`src/rtl/decode_uop_seq.sv`:
```
// ---------------------------------------------------------------------------
// decode_uop_seq: decode stage between fetch and rename.
//
// Each fetched instruction is statically decoded and expanded into one or two
// uops. A JAL/JALR whose rd is not x0 is split into "auipc rd, 4" followed by
// the jump with rd=x0. Every uop gets a sequential instruction id. Control
// uops are pushed to the branch queue. All uops are buffered in an
// OUT_DEPTH-entry FIFO toward rename.
//
// Optional feature macro: DECODE_DIRECT_REDIRECT_EN
//   defined   -> direct branches/JAL are target-checked against the fetch
//                prediction, and a one-cycle redirect pulse is raised.
//   undefined -> redirect_valid_o / redirect_pc_o are tied to zero.
//
// Ports (decode_uop_seq):
//   clk, rstn          clock, asynchronous active-low reset
//   in_i/_valid/_ready fetched instruction handshake (pc, data, bp)
//   di_o/_valid/_ready FIFO head uop toward rename (si, id, bqid, fault)
//   bq_push_io         branch-queue push (valid, pc, id, bp out; bqid in)
//   bq_full_i          branch queue cannot take a push
//   squash_io          flush request (valid, id of last surviving uop)
//   occupancy_o        FIFO fill level
//   redirect_valid_o   direct-branch mispredict pulse
//   redirect_pc_o      corrected target
// ---------------------------------------------------------------------------

package decode_uop_seq_pkg;
    typedef logic [31:0] pc_t;
    typedef logic [3:0]  id_t;
    typedef logic [2:0]  bqid_t;
    typedef logic [1:0]  fu_t;
    typedef logic [1:0]  size_t;

    localparam fu_t FU_ALU  = 2'd0;
    localparam fu_t FU_MUL  = 2'd1;
    localparam fu_t FU_LSU  = 2'd2;
    localparam fu_t FU_CTRL = 2'd3;

    localparam size_t SIZE_B = 2'd0;
    localparam size_t SIZE_H = 2'd1;
    localparam size_t SIZE_W = 2'd2;
    localparam size_t SIZE_D = 2'd3;

    localparam logic [6:0] OPC_OP_IMM = 7'b0010011;
    localparam logic [6:0] OPC_OP     = 7'b0110011;
    localparam logic [6:0] OPC_LUI    = 7'b0110111;
    localparam logic [6:0] OPC_AUIPC  = 7'b0010111;
    localparam logic [6:0] OPC_LOAD   = 7'b0000011;
    localparam logic [6:0] OPC_STORE  = 7'b0100011;
    localparam logic [6:0] OPC_BRANCH = 7'b1100011;
    localparam logic [6:0] OPC_JAL    = 7'b1101111;
    localparam logic [6:0] OPC_JALR   = 7'b1100111;

    typedef struct packed {
        logic taken;
        pc_t  pcnext;
    } bp_t;

    typedef struct packed {
        pc_t         pc;
        logic [31:0] data;
        bp_t         bp;
    } fetch_data_t;

    typedef struct packed {
        fu_t                fu;
        logic [6:0]         opcode;
        logic [2:0]         funct3;
        logic [4:0]         rs1;
        logic               rs1_valid;
        logic [4:0]         rs2;
        logic               rs2_valid;
        logic [4:0]         rd;
        logic               rd_valid;
        logic signed [31:0] imm;
        size_t              size;
        logic               direct;   // target = pc + imm (B-type or JAL)
        logic               is_jal;
        logic               split;    // JAL/JALR with rd != x0
        logic               illegal;
        logic [31:0]        tinst;
    } si_t;

    typedef struct packed {
        si_t   si;
        id_t   id;
        bqid_t bqid;
        logic  fault;
    } di_t;
endpackage

// Branch-queue push channel: the decode stage is the master.
interface bq_push_if;
    logic                      valid;
    decode_uop_seq_pkg::pc_t   pc;
    decode_uop_seq_pkg::id_t   id;
    decode_uop_seq_pkg::bp_t   bp;
    decode_uop_seq_pkg::bqid_t bqid;
    modport master (output valid, pc, id, bp, input bqid);
    modport slave  (input valid, pc, id, bp, output bqid);
endinterface

// Flush request: id is the youngest surviving uop.
interface squash_if;
    logic                    valid;
    decode_uop_seq_pkg::id_t id;
    modport master (output valid, id);
    modport slave  (input valid, id);
endinterface

// ---------------------------------------------------------------------------
// static_decoder: purely combinational RV decode of one 32-bit instruction.
//   instr_i  raw instruction bits
//   si_o     decoded static-instruction record
// ---------------------------------------------------------------------------
module static_decoder
    import decode_uop_seq_pkg::*;
(
    input  logic [31:0] instr_i,
    output si_t         si_o
);
    logic [6:0]         opcode;
    logic [2:0]         funct3;
    logic signed [31:0] imm_i, imm_s, imm_b, imm_u, imm_j;

    always_comb begin
        opcode = instr_i[6:0];
        funct3 = instr_i[14:12];
        imm_i  = {{20{instr_i[31]}}, instr_i[31:20]};
        imm_s  = {{20{instr_i[31]}}, instr_i[31:25], instr_i[11:7]};
        imm_b  = {{19{instr_i[31]}}, instr_i[31], instr_i[7], instr_i[30:25], instr_i[11:8], 1'b0};
        imm_u  = {instr_i[31:12], 12'b0};
        imm_j  = {{11{instr_i[31]}}, instr_i[31], instr_i[19:12], instr_i[20], instr_i[30:21], 1'b0};

        si_o        = '0;
        si_o.opcode = opcode;
        si_o.funct3 = funct3;
        si_o.rs1    = instr_i[19:15];
        si_o.rs2    = instr_i[24:20];
        si_o.rd     = instr_i[11:7];
        si_o.size   = SIZE_D;
        si_o.tinst  = instr_i;
        si_o.fu     = FU_ALU;

        case (opcode)
            OPC_OP_IMM: begin
                si_o.rs1_valid = 1'b1;
                si_o.rd_valid  = 1'b1;
                si_o.imm       = imm_i;
            end
            OPC_OP: begin
                si_o.fu        = instr_i[25] ? FU_MUL : FU_ALU;
                si_o.rs1_valid = 1'b1;
                si_o.rs2_valid = 1'b1;
                si_o.rd_valid  = 1'b1;
            end
            OPC_LUI, OPC_AUIPC: begin
                si_o.rd_valid = 1'b1;
                si_o.imm      = imm_u;
            end
            OPC_LOAD: begin
                si_o.fu        = FU_LSU;
                si_o.rs1_valid = 1'b1;
                si_o.rd_valid  = 1'b1;
                si_o.imm       = imm_i;
                si_o.size      = size_t'(funct3[1:0]);
            end
            OPC_STORE: begin
                si_o.fu        = FU_LSU;
                si_o.rs1_valid = 1'b1;
                si_o.rs2_valid = 1'b1;
                si_o.imm       = imm_s;
                si_o.size      = size_t'(funct3[1:0]);
            end
            OPC_BRANCH: begin
                si_o.fu        = FU_CTRL;
                si_o.rs1_valid = 1'b1;
                si_o.rs2_valid = 1'b1;
                si_o.imm       = imm_b;
                // funct3 010/011 are unallocated branch encodings
                si_o.direct    = (funct3 != 3'b010) && (funct3 != 3'b011);
                si_o.illegal   = !si_o.direct;
            end
            OPC_JAL: begin
                si_o.fu       = FU_CTRL;
                si_o.rd_valid = 1'b1;
                si_o.imm      = imm_j;
                si_o.direct   = 1'b1;
                si_o.is_jal   = 1'b1;
            end
            OPC_JALR: begin
                si_o.fu        = FU_CTRL;
                si_o.rs1_valid = 1'b1;
                si_o.rd_valid  = 1'b1;
                si_o.imm       = imm_i;
            end
            default: si_o.illegal = 1'b1;
        endcase

        // Writes to x0 are architecturally dropped
        si_o.rd_valid = si_o.rd_valid && (si_o.rd != 5'd0);
        si_o.split    = ((opcode == OPC_JAL) || (opcode == OPC_JALR)) && (si_o.rd != 5'd0);
    end
endmodule

// ---------------------------------------------------------------------------
// dynamic_decoder_fault: fault bit for a candidate uop.
//   illegal_i   undecodable instruction
//   direct_i    direct control transfer (target = pc + imm)
//   imm_bit1_i  bit 1 of the immediate
//   fault_o     uop must raise an exception at commit
// Without compressed instructions pc is word aligned, so a direct target
// with imm[1] set is misaligned.
// ---------------------------------------------------------------------------
module dynamic_decoder_fault (
    input  logic illegal_i,
    input  logic direct_i,
    input  logic imm_bit1_i,
    output logic fault_o
);
    assign fault_o = illegal_i || (direct_i && imm_bit1_i);
endmodule

// ---------------------------------------------------------------------------
// decode_uop_seq top (see file header for port summary)
// ---------------------------------------------------------------------------
module decode_uop_seq
    import decode_uop_seq_pkg::*;
#(
    parameter int OUT_DEPTH = 2
) (
    input  logic                           clk,
    input  logic                           rstn,
    input  fetch_data_t                    in_i,
    input  logic                           in_i_valid,
    output logic                           in_i_ready,
    output di_t                            di_o,
    output logic                           di_o_valid,
    input  logic                           di_o_ready,
    bq_push_if.master                      bq_push_io,
    input  logic                           bq_full_i,
    squash_if.slave                        squash_io,
    output logic [$clog2(OUT_DEPTH+1)-1:0] occupancy_o,
    output logic                           redirect_valid_o,
    output pc_t                            redirect_pc_o
);
    localparam int PW = $clog2(OUT_DEPTH);
    localparam int CW = $clog2(OUT_DEPTH + 1);

    localparam logic [0:0] ST_IDLE = 1'b0;
    localparam logic [0:0] ST_UOP1 = 1'b1;

    logic [0:0]    state_q, state_d;
    id_t           id_q, id_d;
    logic [PW-1:0] wr_ptr_q, wr_ptr_d;
    logic [PW-1:0] rd_ptr_q, rd_ptr_d;
    logic [CW-1:0] count_q, count_d;
    di_t           mem_q [OUT_DEPTH];

    // Held split instruction (jump half), data only
    pc_t hold_pc_q, hold_pc_d;
    si_t hold_si_q, hold_si_d;
    bp_t hold_bp_q, hold_bp_d;

    si_t  dec_si, cand_si;
    pc_t  cand_pc;
    bp_t  cand_bp;
    logic cand_valid, cand_ctrl, cand_fault;
    logic full, enq, deq;
    di_t  enq_entry;

    static_decoder u_static_decoder (
        .instr_i (in_i.data),
        .si_o    (dec_si)
    );

    dynamic_decoder_fault u_fault (
        .illegal_i  (cand_si.illegal),
        .direct_i   (cand_si.direct),
        .imm_bit1_i (cand_si.imm[1]),
        .fault_o    (cand_fault)
    );

    // Candidate selection: fresh decode, the auipc half of a split, or the held jump
    always_comb begin
        cand_si    = dec_si;
        cand_pc    = in_i.pc;
        cand_bp    = in_i.bp;
        cand_valid = in_i_valid;
        if (state_q == ST_UOP1) begin
            cand_si          = hold_si_q;
            cand_si.rd       = 5'd0;
            cand_si.rd_valid = 1'b0;
            cand_si.split    = 1'b0;
            cand_si.tinst    = {hold_si_q.tinst[31:12], 5'd0, hold_si_q.tinst[6:0]};
            cand_pc          = hold_pc_q;
            cand_bp          = hold_bp_q;
            cand_valid       = 1'b1;
        end else if (dec_si.split) begin
            cand_si          = '0;
            cand_si.fu       = FU_ALU;
            cand_si.opcode   = OPC_AUIPC;
            cand_si.imm      = 32'sd4;
            cand_si.size     = SIZE_D;
            cand_si.rd       = dec_si.rd;
            cand_si.rd_valid = 1'b1;
            cand_si.tinst    = {20'd0, dec_si.rd, OPC_AUIPC};
        end
    end

    // Handshake and next-state
    always_comb begin
        full      = (count_q == CW'(OUT_DEPTH));
        cand_ctrl = (cand_si.fu == FU_CTRL);
        // rstn gates the combinational outputs so nothing leaks while held in reset
        in_i_ready = rstn && (state_q == ST_IDLE) && !squash_io.valid && !full &&
                     !((dec_si.fu == FU_CTRL) && !dec_si.split && bq_full_i);
        enq = rstn && cand_valid && !full && !squash_io.valid && !(cand_ctrl && bq_full_i);
        deq = di_o_valid && di_o_ready && !squash_io.valid;

        enq_entry       = '0;
        enq_entry.si    = cand_si;
        enq_entry.id    = id_q;
        enq_entry.bqid  = cand_ctrl ? bq_push_io.bqid : '0;
        enq_entry.fault = cand_fault;

        state_d  = state_q;
        id_d     = id_q;
        wr_ptr_d = wr_ptr_q;
        rd_ptr_d = rd_ptr_q;
        count_d  = count_q;

        hold_pc_d = hold_pc_q;
        hold_si_d = hold_si_q;
        hold_bp_d = hold_bp_q;
        if (enq && (state_q == ST_IDLE) && dec_si.split) begin
            hold_pc_d = in_i.pc;
            hold_si_d = dec_si;
            hold_bp_d = in_i.bp;
        end

        if (squash_io.valid) begin
            state_d  = ST_IDLE;
            id_d     = squash_io.id + id_t'(1);
            wr_ptr_d = '0;
            rd_ptr_d = '0;
            count_d  = '0;
        end else begin
            if (enq) begin
                wr_ptr_d = wr_ptr_q + PW'(1);
                id_d     = id_q + id_t'(1);
                if (state_q == ST_UOP1)
                    state_d = ST_IDLE;
                else if (dec_si.split)
                    state_d = ST_UOP1;
            end
            if (deq)
                rd_ptr_d = rd_ptr_q + PW'(1);
            count_d = count_q + CW'(enq) - CW'(deq);
        end
    end

    // Control state
    always_ff @(posedge clk or negedge rstn) begin
        if (!rstn) begin
            state_q  <= ST_IDLE;
            id_q     <= '0;
            wr_ptr_q <= '0;
            rd_ptr_q <= '0;
            count_q  <= '0;
        end else begin
            state_q  <= state_d;
            id_q     <= id_d;
            wr_ptr_q <= wr_ptr_d;
            rd_ptr_q <= rd_ptr_d;
            count_q  <= count_d;
        end
    end

    // Datapath storage: validity is carried entirely by the control state
    always_ff @(posedge clk) begin
        hold_pc_q <= hold_pc_d;
        hold_si_q <= hold_si_d;
        hold_bp_q <= hold_bp_d;
        if (enq)
            mem_q[wr_ptr_q] <= enq_entry;
    end

    assign di_o_valid  = (count_q != '0);
    assign di_o        = di_o_valid ? mem_q[rd_ptr_q] : '0;
    assign occupancy_o = count_q;

    assign bq_push_io.valid = enq && cand_ctrl;
    assign bq_push_io.pc    = cand_pc;
    assign bq_push_io.id    = id_q;
    assign bq_push_io.bp    = cand_bp;

`ifdef DECODE_DIRECT_REDIRECT_EN
    logic redirect_valid_q, redirect_valid_d;
    pc_t  redirect_pc_q, redirect_pc_d;
    pc_t  target;
    logic mispredict;

    function automatic pc_t branch_target(input pc_t pc, input logic signed [31:0] imm);
        return pc + pc_t'(imm);
    endfunction

    always_comb begin
        target     = branch_target(cand_pc, cand_si.imm);
        // An untaken-predicted JAL is always wrong; a taken prediction must match the target
        mispredict = (cand_bp.taken && (cand_bp.pcnext != target)) ||
                     (cand_si.is_jal && !cand_bp.taken);
        redirect_valid_d = enq && cand_si.direct && mispredict;
        redirect_pc_d    = redirect_valid_d ? target : redirect_pc_q;
    end

    always_ff @(posedge clk or negedge rstn) begin
        if (!rstn) begin
            redirect_valid_q <= 1'b0;
            redirect_pc_q    <= '0;
        end else begin
            redirect_valid_q <= redirect_valid_d;
            redirect_pc_q    <= redirect_pc_d;
        end
    end

    assign redirect_valid_o = redirect_valid_q;
    assign redirect_pc_o    = redirect_pc_q;
`else
    assign redirect_valid_o = 1'b0;
    assign redirect_pc_o    = '0;
`endif
endmodule

```
`src/flat_wrapper.sv`:
```
// flat-port wrapper written by rule: the top's interface ports become plain ports
module decode_uop_seq_flat import decode_uop_seq_pkg::*;
#(
    parameter int OUT_DEPTH = 2
)
  (clk, rstn, in_i, in_i_valid, in_i_ready, di_o, di_o_valid, di_o_ready, bq_full_i, occupancy_o, redirect_valid_o, redirect_pc_o, bq_push_io_valid, bq_push_io_pc, bq_push_io_id, bq_push_io_bp, bq_push_io_bqid, squash_io_valid, squash_io_id);
  bq_push_if bq_push_io_i ();
  squash_if squash_io_i ();
  input  logic clk;
  input  logic rstn;
  input  fetch_data_t in_i;
  input  logic in_i_valid;
  output logic in_i_ready;
  output di_t di_o;
  output logic di_o_valid;
  input  logic di_o_ready;
  input  logic bq_full_i;
  output logic [$clog2(OUT_DEPTH+1)-1:0] occupancy_o;
  output logic redirect_valid_o;
  output pc_t redirect_pc_o;
  output wire logic [$bits(bq_push_io_i.valid)-1:0] bq_push_io_valid;
  output wire logic [$bits(bq_push_io_i.pc)-1:0] bq_push_io_pc;
  output wire logic [$bits(bq_push_io_i.id)-1:0] bq_push_io_id;
  output wire logic [$bits(bq_push_io_i.bp)-1:0] bq_push_io_bp;
  input wire logic [$bits(bq_push_io_i.bqid)-1:0] bq_push_io_bqid;
  input wire logic [$bits(squash_io_i.valid)-1:0] squash_io_valid;
  input wire logic [$bits(squash_io_i.id)-1:0] squash_io_id;
  assign bq_push_io_valid = bq_push_io_i.valid;
  assign bq_push_io_pc = bq_push_io_i.pc;
  assign bq_push_io_id = bq_push_io_i.id;
  assign bq_push_io_bp = bq_push_io_i.bp;
  assign bq_push_io_i.bqid = bq_push_io_bqid;
  assign squash_io_i.valid = squash_io_valid;
  assign squash_io_i.id = squash_io_id;
  decode_uop_seq #(.OUT_DEPTH(OUT_DEPTH)) u_core (.clk(clk), .rstn(rstn), .in_i(in_i), .in_i_valid(in_i_valid), .in_i_ready(in_i_ready), .di_o(di_o), .di_o_valid(di_o_valid), .di_o_ready(di_o_ready), .bq_push_io(bq_push_io_i), .bq_full_i(bq_full_i), .squash_io(squash_io_i), .occupancy_o(occupancy_o), .redirect_valid_o(redirect_valid_o), .redirect_pc_o(redirect_pc_o));
endmodule
```
`config.mk`:
```
export PLATFORM = ihp-sg13g2
export DESIGN_NAME = decode_uop_seq_flat
export DESIGN_NICKNAME = d
export VERILOG_FILES = /design/src/rtl/decode_uop_seq.sv /design/src/flat_wrapper.sv
export SDC_FILE = /design/constraint.sdc
export NUM_CORES = 1
export LEC_CHECK = 0
export ABC_AREA = 1
export BUFFER_PORTS_ARGS = -buffer_cell sg13g2_buf_2
export CAP_MARGIN = 20
export CORE_UTILIZATION = 50
export CTS_BUF_LIST = sg13g2_buf_8
export DETAILED_ROUTE_END_ITERATION = 8
export PLACE_DENSITY = 0.88
export SYNTH_ARGS = -nofsm -noshare
export SYNTH_HDL_FRONTEND = slang
export SYNTH_SLANG_ARGS = --single-unit
```
`constraint.sdc`:
```
create_clock -name clk -period 1.25 [get_ports clk]
set_input_delay 0.0625 -clock clk [delete_from_list [all_inputs] [get_ports clk]]
set_output_delay 0.0625 -clock clk [all_outputs]
set_load 0.01 [all_outputs]
```
==> results of run 1 <==
==> worst max path at each step <==
stage / startpoint / to / slack (ns) / depth (start not counted)
after floorplan: in_i[39] / u_core.hold_bp_q[0] / 0.008 / 15
after global placement: in_i[36] / u_core.mem_q[0][61] / -0.35 / 15
after detailed placement: in_i[36] / u_core.mem_q[0][3] / -0.72 / 17
after CTS: u_core.state_q / u_core.hold_si_q[31] / -0.12 / 13
after global routing: in_i[34] / u_core.hold_si_q[42] / -0.47 / 17
final: in_i[33] / u_core.hold_si_q[41] / -0.38 / 17
==> power groups by stage <==
stage	Combinational (mW)	Clock, mW	Sequential, mW
global placement	2.04	0	14.7
global route	3.86	5.96	14.8
floorplan	1.28	0	14.6
detailed placement	2.16	0	14.7
finish	3.65	5.71	14.8
CTS	2.72	5.35	14.6
==> stage by stage <==
| stage | hold slack [ns] | instances |
|---|---|---|
| after CTS | 0.00153 | 2775 |
| final | 0.0264 | 2838 |
| after global placement | 0.234 | 2600 |
| after detailed placement | 0.238 | 2603 |
| after floorplan | 0.160 | 2196 |
| after global routing | 0.0241 | 2838 |
==> repair_timing <==
action / CTS / global route
endpoints found under the hold margin: 93 / 2
setup buffers: 39 / 71
pin swaps: 17 / 56
gates resized for setup: 386 / 475
cloned: 0 / 0
hold buffers: 83 / 2
endpoints found under the setup margin: 459 / 465
==> logic make-up after synthesis <==
group,after synthesis
other,2
XOR/XNOR,4
buffers and inverters,472
flip-flops,306
AO/OA/AOI/OAI,619
AND/OR/NAND/NOR,464
==> flip-flops by register name, indices dropped and copies added (netlist names) <==
register              flops
u_core.mem_q            164
u_core.hold_si_q         68
u_core.hold_bp_q         33
u_core.hold_pc_q         32
u_core.bq_push_io.id      4
u_core.occupancy_o        2
u_core.rd_ptr_q           1
u_core.state_q            1
u_core.wr_ptr_q           1
==> cell usage after synthesis (2+ instances only) <==
master,count,share of area (%)
buf_1,122,3.2
nand2b_1,7,0.23
inv_1,278,5.5
buf_2,38,1.2
nor2b_1,8,0.26
nand3_1,14,0.46
nand2_1,275,7.2
buf_8,26,2.2
inv_2,2,0.052
buf_4,5,0.26
xnor2_1,2,0.10
nand2_2,7,0.27
dfrbpq_1,306,54
xor2_1,2,0.10
o21ai_1,365,12
a21oi_1,200,6.5
a22oi_1,53,2.1
nor3_1,6,0.20
nor2_1,141,3.7
==> layer usage <==
layer	wire length, um	vias up	global-route usage, %
Metal5	450	-	0
Metal4	20500	105	3.19
Metal1	-	7813	-
Metal3	37900	2302	19.3
Metal2	50400	9104	38.8
==> critical path: cells and delay by family <==
| family | cells | cell delay, ns |
|---|---|---|
| and+or+nand+nor | 9 | 0.82 |
| buffers and inverters | 7 | 0.67 |
| AOI/OAI and AO/OA | 1 | 0.20 |
==> area by class of cell <==
type | count | area, sq um | share of cell area (%)
Sequential cell | 306 | 15000 | 33.8
Timing Repair Buffer | 783 | 13500 | 30.4
Multi-Input combinational cell | 1087 | 10800 | 24.3
Tie cell | 331 | 2400 | 5.41
Inverter | 280 | 1540 | 3.48
Clock buffer | 49 | 1160 | 2.60
Clock inverter | 2 | 16.3 | 0.0368
==> out/results.ini, run 1 <==
[yosys]
synth.area.mux_share_pct=0
synth_comb_area_leader=compound AO/OA/AOI/OAI gates
synthCells=1867
yosys.area_share.xor_xnor_pct=0.209
ys_dominant_reg_cell=dfrbpq_1
yosysWarnings=1
synth_compound_area_share_pct=20.6
seq_area_frac_synth_pct=54.0
ys_seq_elements=306
synth_cell_types=29
syn_area_sq_um=27800
synthSimpleGateAreaFrac_pct=12.6
syn_avg_cell_area_sq_um=14.9

[cts]
cts-buffers-inserted=48
cts-root-buf=buf_8
cts_num_sinks=306
cts_htree_levels=3
cts_tree=done
clock_latency_ns=0.31
cts.clk_slew.worst_paths_ns=0.04
cts_buffer_depth=3

[placement]
postPlaceCellArea_sq_um=34200
routabilityCongestion=0.627
hpwl_um=53200
pre_cts_ws_ns=-0.719
port_buffers=290

[detailed_routing]
drt_iter0_drc=2411
drc=0
wl_per_cell_um=38.5
first_pass_iters=6
antenna_left=0
via_per_inst=6.81
num_vias=19324
wl_um=109000

[sta]
drv_slew=0
setup_viol_count_final=398
drv_fanout=0
clock.fmax_ghz=0.612
worst_pin_slew_ns=0.271
fin_crit_sh_pct=131
slew_headroom_pct=89.2
setup_tns_ns=-72.11
finalHoldViolCount=0
rsz0062_at_grt=yes
setup_slack_ns=-0.385
layout_min_cycle_time_ns=1.63
finClkSkew_ns=0.0165

[job]
cap_violations=0

[global_route]
antenna_found_initial=0
grt_pass1_vias=16574
grt_pass1_wl_um=126000
grt_start_max_net_pins=9
grt-ovfl-total=0
grt_use_total_pct=14.7

[pwr]
p_int_mw=18.8
p_seq_share_pct=61.2
power_frac_clock_pct=23.7
vdd_drop_max_mv=16.2
leakage_nw=1190
power_switching_mw=5.37
power_frac_comb_pct=15.1
p_per_area_nw_per_um2=544
switching_share_pct=22.2
power_mw=24.1

[floorplan]
rows=61
dieWidth_um=271
ios=325
n_tap_cell=0
die-area_sq_um=73200
core_sq_um=54200
start_util_pct=51.2
die_h_um=271

[hold_path]
hold_path_end=u_core.hold_si_q[88]
hold_path.startpoint=in_i[45]
min_path_cells=3
hp-class=primary input to flop

[setup_path]
critPathKind=primary input to flop
r2r_cells=12
crit_top_cell=nand2_2
r2r-start=u_core.state_q
crit_slowest_cell=o21ai_1
crit_path_end_kind=flop
crit_required_ns=1.38
reg2reg_to=u_core.hold_si_q[41]
crit_path_cell_trace=buf_2, nand2_2, buf_1, nor2_1, nand2_1, nand3_1, nand2_2, nand2_2, nand3_1, buf_2, buf_2, nand2_2, nor2b_2, buf_8, buf_16, buf_8, o21ai_1
critPathLaunchType=primary input
rrSetupSlack_ns=-0.34
crit_arrival_ns=1.76
max_stage_delay_ns=0.20
crit_fanout=7

[finish]
nets=2947
design_area_sq_um=44400
final_util_pct=81.9
final_common_cell=o21ai_1
diodes=0
syn_to_final_growth_pct=59.9
nFillCells=1548
final_cell_mix=o21ai_1 (365), buf_2 (323), dfrbpq_1 (303), tiehi (297), inv_1 (276)
drive_above_1_share_pct=35.0

[outcome]
status=complete, but fails checks
violations=negative setup slack

Note: power is estimated with default switching activity, not from simulation.
==> run 2, diff against run 1 <==
Settings changed: ABC_AREA 1 to 0.
==> out/results.ini, run 2 <==
[finish]
final_common_cell=mux2_1
drive_above_1_share_pct=26.5
largest_reg_flops=164
nets=2403
syn_to_final_growth_pct=42.1
final_cell_mix=mux2_1 (332), buf_2 (326), dfrbpq_1 (304), tiehi (297), nand2_1 (138)
reg_top3=u_core.mem_q (164), u_core.hold_si_q (68), u_core.hold_bp_q (33)
nFillCells=2008
regMostFlops=u_core.mem_q
diodes=0
finalNonFillerCells=2294

[outcome]
status=complete, but fails checks
violations=negative setup slack

[floorplan]
dieWidth_um=273
die-area_sq_um=74300
ios=325
core_sq_um=55600
rows=62
n_tap_cell=0
start_util_pct=50.8
die_h_um=273

[yosys]
syn_avg_cell_area_sq_um=20.0
ys_seq_elements=306
synth_largest_area_cell=dfrbpq_1
yosys-top-cells-area=dfrbpq_1 (53%), mux2_1 (21%), nand2_1 (3.8%)
synth_cell_types=35
synthCells=1410
ys_dominant_reg_cell=dfrbpq_1
synth_common_cells=mux2_1 (332), dfrbpq_1 (306), nand2_1 (146)
seq_area_frac_synth_pct=53.1
synth.most_common_cell=mux2_1
synth_top_area_share_pct=53.1
syn_area_sq_um=28200
yosysWarnings=1

[setup_path]
crit_start=u_core.occupancy_o[0]
crit_path_cell_trace=nor2b_1, nand2b_2, or2_1, a21o_1, or2_2, buf_8, buf_16, buf_16, buf_16, o21ai_1
crit_fanout=8
crit_required_ns=1.39
max_stage_delay_ns=0.21
rrSetupSlack_ns=-0.28
r2r-start=u_core.occupancy_o[0]
reg2reg_to=u_core.hold_si_q[53]
critPathKind=flop to flop
crit_arrival_ns=1.67
crit_slowest_cell=dfrbpq_1
crit_top_cell=buf_16
r2r_cells=10
crit_path_end_kind=flop
critPathLaunchType=flop
endpoint=u_core.hold_si_q[53]

[detailed_routing]
wl_metal3_um=31500
drt_iter0_drc=1229
wl_um=81700
drc=0
metal2Wirelength_um=42500
dr_wl_metal4_um=7550
wl_per_cell_um=35.6
antenna_left=0
first_pass_iters=5
num_vias=14253
via_per_inst=6.21

[job]
cap_violations=0

[sta]
layout_min_cycle_time_ns=1.53
slew_headroom_pct=88.7
drv_fanout=0
clock.fmax_ghz=0.654
finClkSkew_ns=0.0167
finalHoldViolCount=0
worst_pin_slew_ns=0.284
setup_slack_ns=-0.279
drv_slew=0
whs_ns=0.0220
setup_viol_count_final=357
rsz0062_at_grt=yes
fin_crit_sh_pct=122

[global_route]
antenna_found_initial=0
grt_use_total_pct=12.6
grt_pass1_wl_um=108000
grt_pass1_vias=13700
grt-ovfl-total=0
grt_start_max_net_pins=9

[hold_path]
hp-class=primary input to flop
hold_path.startpoint=in_i[53]

[placement]
hpwl_um=49900
dp.cells=2101
routabilityCongestion=0.603
port_buffers=290
pre_cts_ws_ns=-0.529

[cts]
clock_latency_ns=0.30
cts-root-buf=buf_8
cts-buffers-inserted=48
cts_tree=done
cts_buffer_depth=3
cts_num_sinks=306
cts_htree_levels=3
cts.clk_slew.worst_paths_ns=0.03

[pwr]
p_per_area_nw_per_um2=596
vdd_drop_max_mv=8.49
leakage_nw=1400
power_mw=23.9

-- run 2: area by class of cell --
cell class	instances	area [sq um]	area share (%)
tie cells	331	2400	5.99
inverters	32	180	0.448
repair buffers	673	9770	24.4
flip-flops and latches	306	15000	37.4
clock buffers	49	1160	2.88
clock inverters	2	18.1	0.0453
multi-input cells	901	11600	28.9
-- run 2: kinds of logic after synthesis --
logic type / share of synthesized area, %
AOI/OAI and AO/OA: 7.90
xor gates and xnor gates: 0.360
buffers and inverters: 7.36
DFF: 53.1
muxes: 21.3
other: 0.0514
and+or+nand+nor: 9.86
-- run 2: worst max-delay path, delay by kind of cell, from the launching register on --
family | cells | cell delay [ns]
flops | 1 | 0.21
compound gates | 2 | 0.29
buf+inv | 4 | 0.34
simple gates | 4 | 0.54
-- run 2: per-stage QoR --
step / instance area, sq um / util, % / TNS [ns]
after floorplan: 30900 / - / -72.81
after global placement: 33900 / 61.0 / -126.03
after detailed placement: 33900 / 61.0 / -139.04
after CTS: 39000 / 70.1 / -42.91
after global routing: 40100 / 72.1 / -84.01
final: 40100 / 72.1 / -66.83
-- run 2: what timing repair did --
item | 4_1_cts | 5_1_grt
endpoints found under the setup margin | 469 | 467
hold endpoints to repair | 85 | 3
hold buffers | 79 | 2
resized for setup | 247 | 127
pin swaps | 12 | 26
setup buffers | 30 | 43
-- run 2: routing by layer --
metal   vias to the layer above  share of wire [%]  global-route usage (%)
Metal3                      928                 39                    18.2
Metal5                        -               0.19                       0
Metal2                     6841                 52                    32.8
Metal4                       30                9.2                    1.15
Metal1                     6454                  -                       -
-- run 2: worst min-delay path by stage --
stage / end / cells after the start
3_3_place_gp: u_core.hold_bp_q[4] / 2
6_report: u_core.hold_si_q[20] / 2
3_5_place_dp: u_core.hold_pc_q[21] / 2
4_1_cts: u_core.hold_si_q[14] / 2
2_1_floorplan: u_core.bq_push_io.id[0] / 0
5_1_grt: u_core.hold_si_q[14] / 2
-- run 2: report_power, final --
part | switching [mW] | internal, mW
clock network | 2.59 | 2.91
logic | 1.62 | 1.82
registers | 0.448 | 14.5
total | 4.65 | 19.2
==> run 3, diff against run 2 <==
Settings changed: HOLD_SLACK_MARGIN from default to 0.03.
==> out/results.ini, run 3 (same netlist as run 2, synthesis figures left out) <==
[global_route]
grt_pass1_vias=13813
grt-ovfl-total=0
grt_pass1_wl_um=109000
antenna_found_initial=0
grt_use_total_pct=12.8
grt_start_max_net_pins=9

[cts]
cts_tree=done
cts-root-buf=buf_8
clock_latency_ns=0.30
cts.clk_slew.worst_paths_ns=0.03
cts-buffers-inserted=48
cts_htree_levels=3
cts_buffer_depth=3
cts_num_sinks=306

[floorplan]
start_util_pct=50.8
dieWidth_um=273
core_sq_um=55600
ios=325
die_h_um=273
die-area_sq_um=74300
n_tap_cell=0
rows=62

[finish]
ff_latch_area_sq_um=15000
drive_above_1_share_pct=26.3
nets=2403
nFillCells=1999
finalNonFillerCells=2294
final_cell_mix=mux2_1 (331), buf_2 (322), dfrbpq_1 (304), tiehi (297), nand2_1 (138)
largest_reg_flops=164
syn_to_final_growth_pct=42.2
reg_top3=u_core.mem_q (164), u_core.hold_si_q (68), u_core.hold_bp_q (33)
design_area_sq_um=40100
final_common_cell=mux2_1
diodes=0
regMostFlops=u_core.mem_q
multi_input_area_sq_um=11500

[setup_path]
critPathKind=flop to flop
critPathLaunchType=flop
crit_path_end_kind=flop
crit_required_ns=1.40
crit_fanout=8
crit_arrival_ns=1.67

[outcome]
violations=negative setup slack
status=complete, but fails checks

[hold_path]
hp-class=primary input to flop

[pwr]
p_int_mw=19.3
power_switching_mw=4.61
p_per_area_nw_per_um2=595
power_frac_comb_pct=14.5
vdd_drop_max_mv=9.08
power_frac_clock_pct=22.9
leakage_nw=1400
p_seq_share_pct=62.6
switching_share_pct=19.3

[sta]
drv_fanout=0
drv_slew=0
clock.fmax_ghz=0.657
slew_headroom_pct=89.5
setup_slack_ns=-0.272
setup_viol_count_final=362
finClkSkew_ns=0.0132
layout_min_cycle_time_ns=1.52
rsz0062_at_grt=yes
fin_crit_sh_pct=122
worst_pin_slew_ns=0.263
finalHoldViolCount=0

[detailed_routing]
drt_iter0_drc=1132
antenna_left=0
first_pass_iters=5
drc=0
via_per_inst=6.07
num_vias=13926
wl_per_cell_um=34.7
wl_um=79500

[placement]
routabilityCongestion=0.603
postPlaceCellArea_sq_um=33900
port_buffers=290
dp.cells=2101
hpwl_um=49900

[job]
cap_violations=0

-- run 3: cell count changes in the layout (fill, tap and decap cells not counted), moves of 2 or more --
cell           before  now
buf_2             326  322
buf_8             108  112
nor4_1              2    4
dlygate4sd3_1      81   87
buf_1             125  122
nor4_2              4    2
buf_4              17   15
-- run 3: per-layer routing --
| layer | GRT usage [%] | wire length [um] | vias up |
|---|---|---|---|
| Metal1 | - | - | 6448 |
| Metal4 | 0.986 | 6660 | 10 |
| Metal5 | 0 | 25 | - |
| Metal3 | 18.4 | 31200 | 848 |
| Metal2 | 33.2 | 41700 | 6620 |
-- run 3: power by group through the flow --
| stage | registers (mW) | clock network, mW | logic, mW |
|---|---|---|---|
| global placement | 15.0 | 0 | 2.45 |
| floorplan | 14.8 | 0 | 1.66 |
| CTS | 14.9 | 5.36 | 3.02 |
| detailed placement | 15.0 | 0 | 2.53 |
| finish | 15.0 | 5.47 | 3.46 |
| global route | 15.0 | 5.77 | 3.67 |
-- run 3: worst paths after layout --
check                      slack, ns  cells after the start                  from                 endpoint
max reg2reg                    -0.27                     10        u_core.state_q     u_core.hold_si_q[54]
min reg2reg                     0.29                      2  u_core.hold_si_q[95]     u_core.hold_si_q[95]
max                            -0.27                     10        u_core.state_q     u_core.hold_si_q[54]
max in group asynchronous       0.88                      3                  rstn    u_core.occupancy_o[0]
min                             0.07                      4       squash_io_id[3]  u_core.bq_push_io.id[3]
min in group asynchronous       0.08                      2                  rstn  u_core.bq_push_io.id[2]
-- run 3: final cells by class --
type	instances	area share, %
Multi-Input combinational cell	901	28.8
Clock inverter	2	0.0452
Inverter	32	0.448
Clock buffer	49	2.88
Sequential cell	306	37.4
Timing Repair Buffer	673	24.5
Tie cell	331	5.99
-- run 3: repair_timing --
action,CTS,global route
gates resized for setup,247,131
hold endpoints to repair,96,0
pin swaps,12,25
hold buffers,87,0
setup buffers,30,37
setup endpoints to repair,469,467
-- run 3: critical path, stage by stage (launching register included) --
cell and delay [ns]:
dfrbpq_2 0.20, buf_8 0.09, a221oi_1 0.18, nor2_2 0.09, a21o_1 0.16, or2_2 0.20
buf_8 0.11, buf_16 0.09, buf_16 0.08, buf_16 0.07, o21ai_1 0.10
-- run 3: through the flow --
step | hold WS, ns | total power, mW | util (%) | setup TNS [ns] | setup slack (ns)
floorplan | 0.160 | 16.5 | - | -72.81 | -0.315
global placement | 0.261 | 17.4 | 61.0 | -126.03 | -0.471
detailed placement | 0.263 | 17.6 | 61.0 | -139.04 | -0.529
CTS | 0.0353 | 23.3 | 70.4 | -42.91 | -0.190
global route | 0.0456 | 24.4 | 72.2 | -84.41 | -0.312
finish | 0.0713 | 23.9 | 72.2 | -68.24 | -0.272
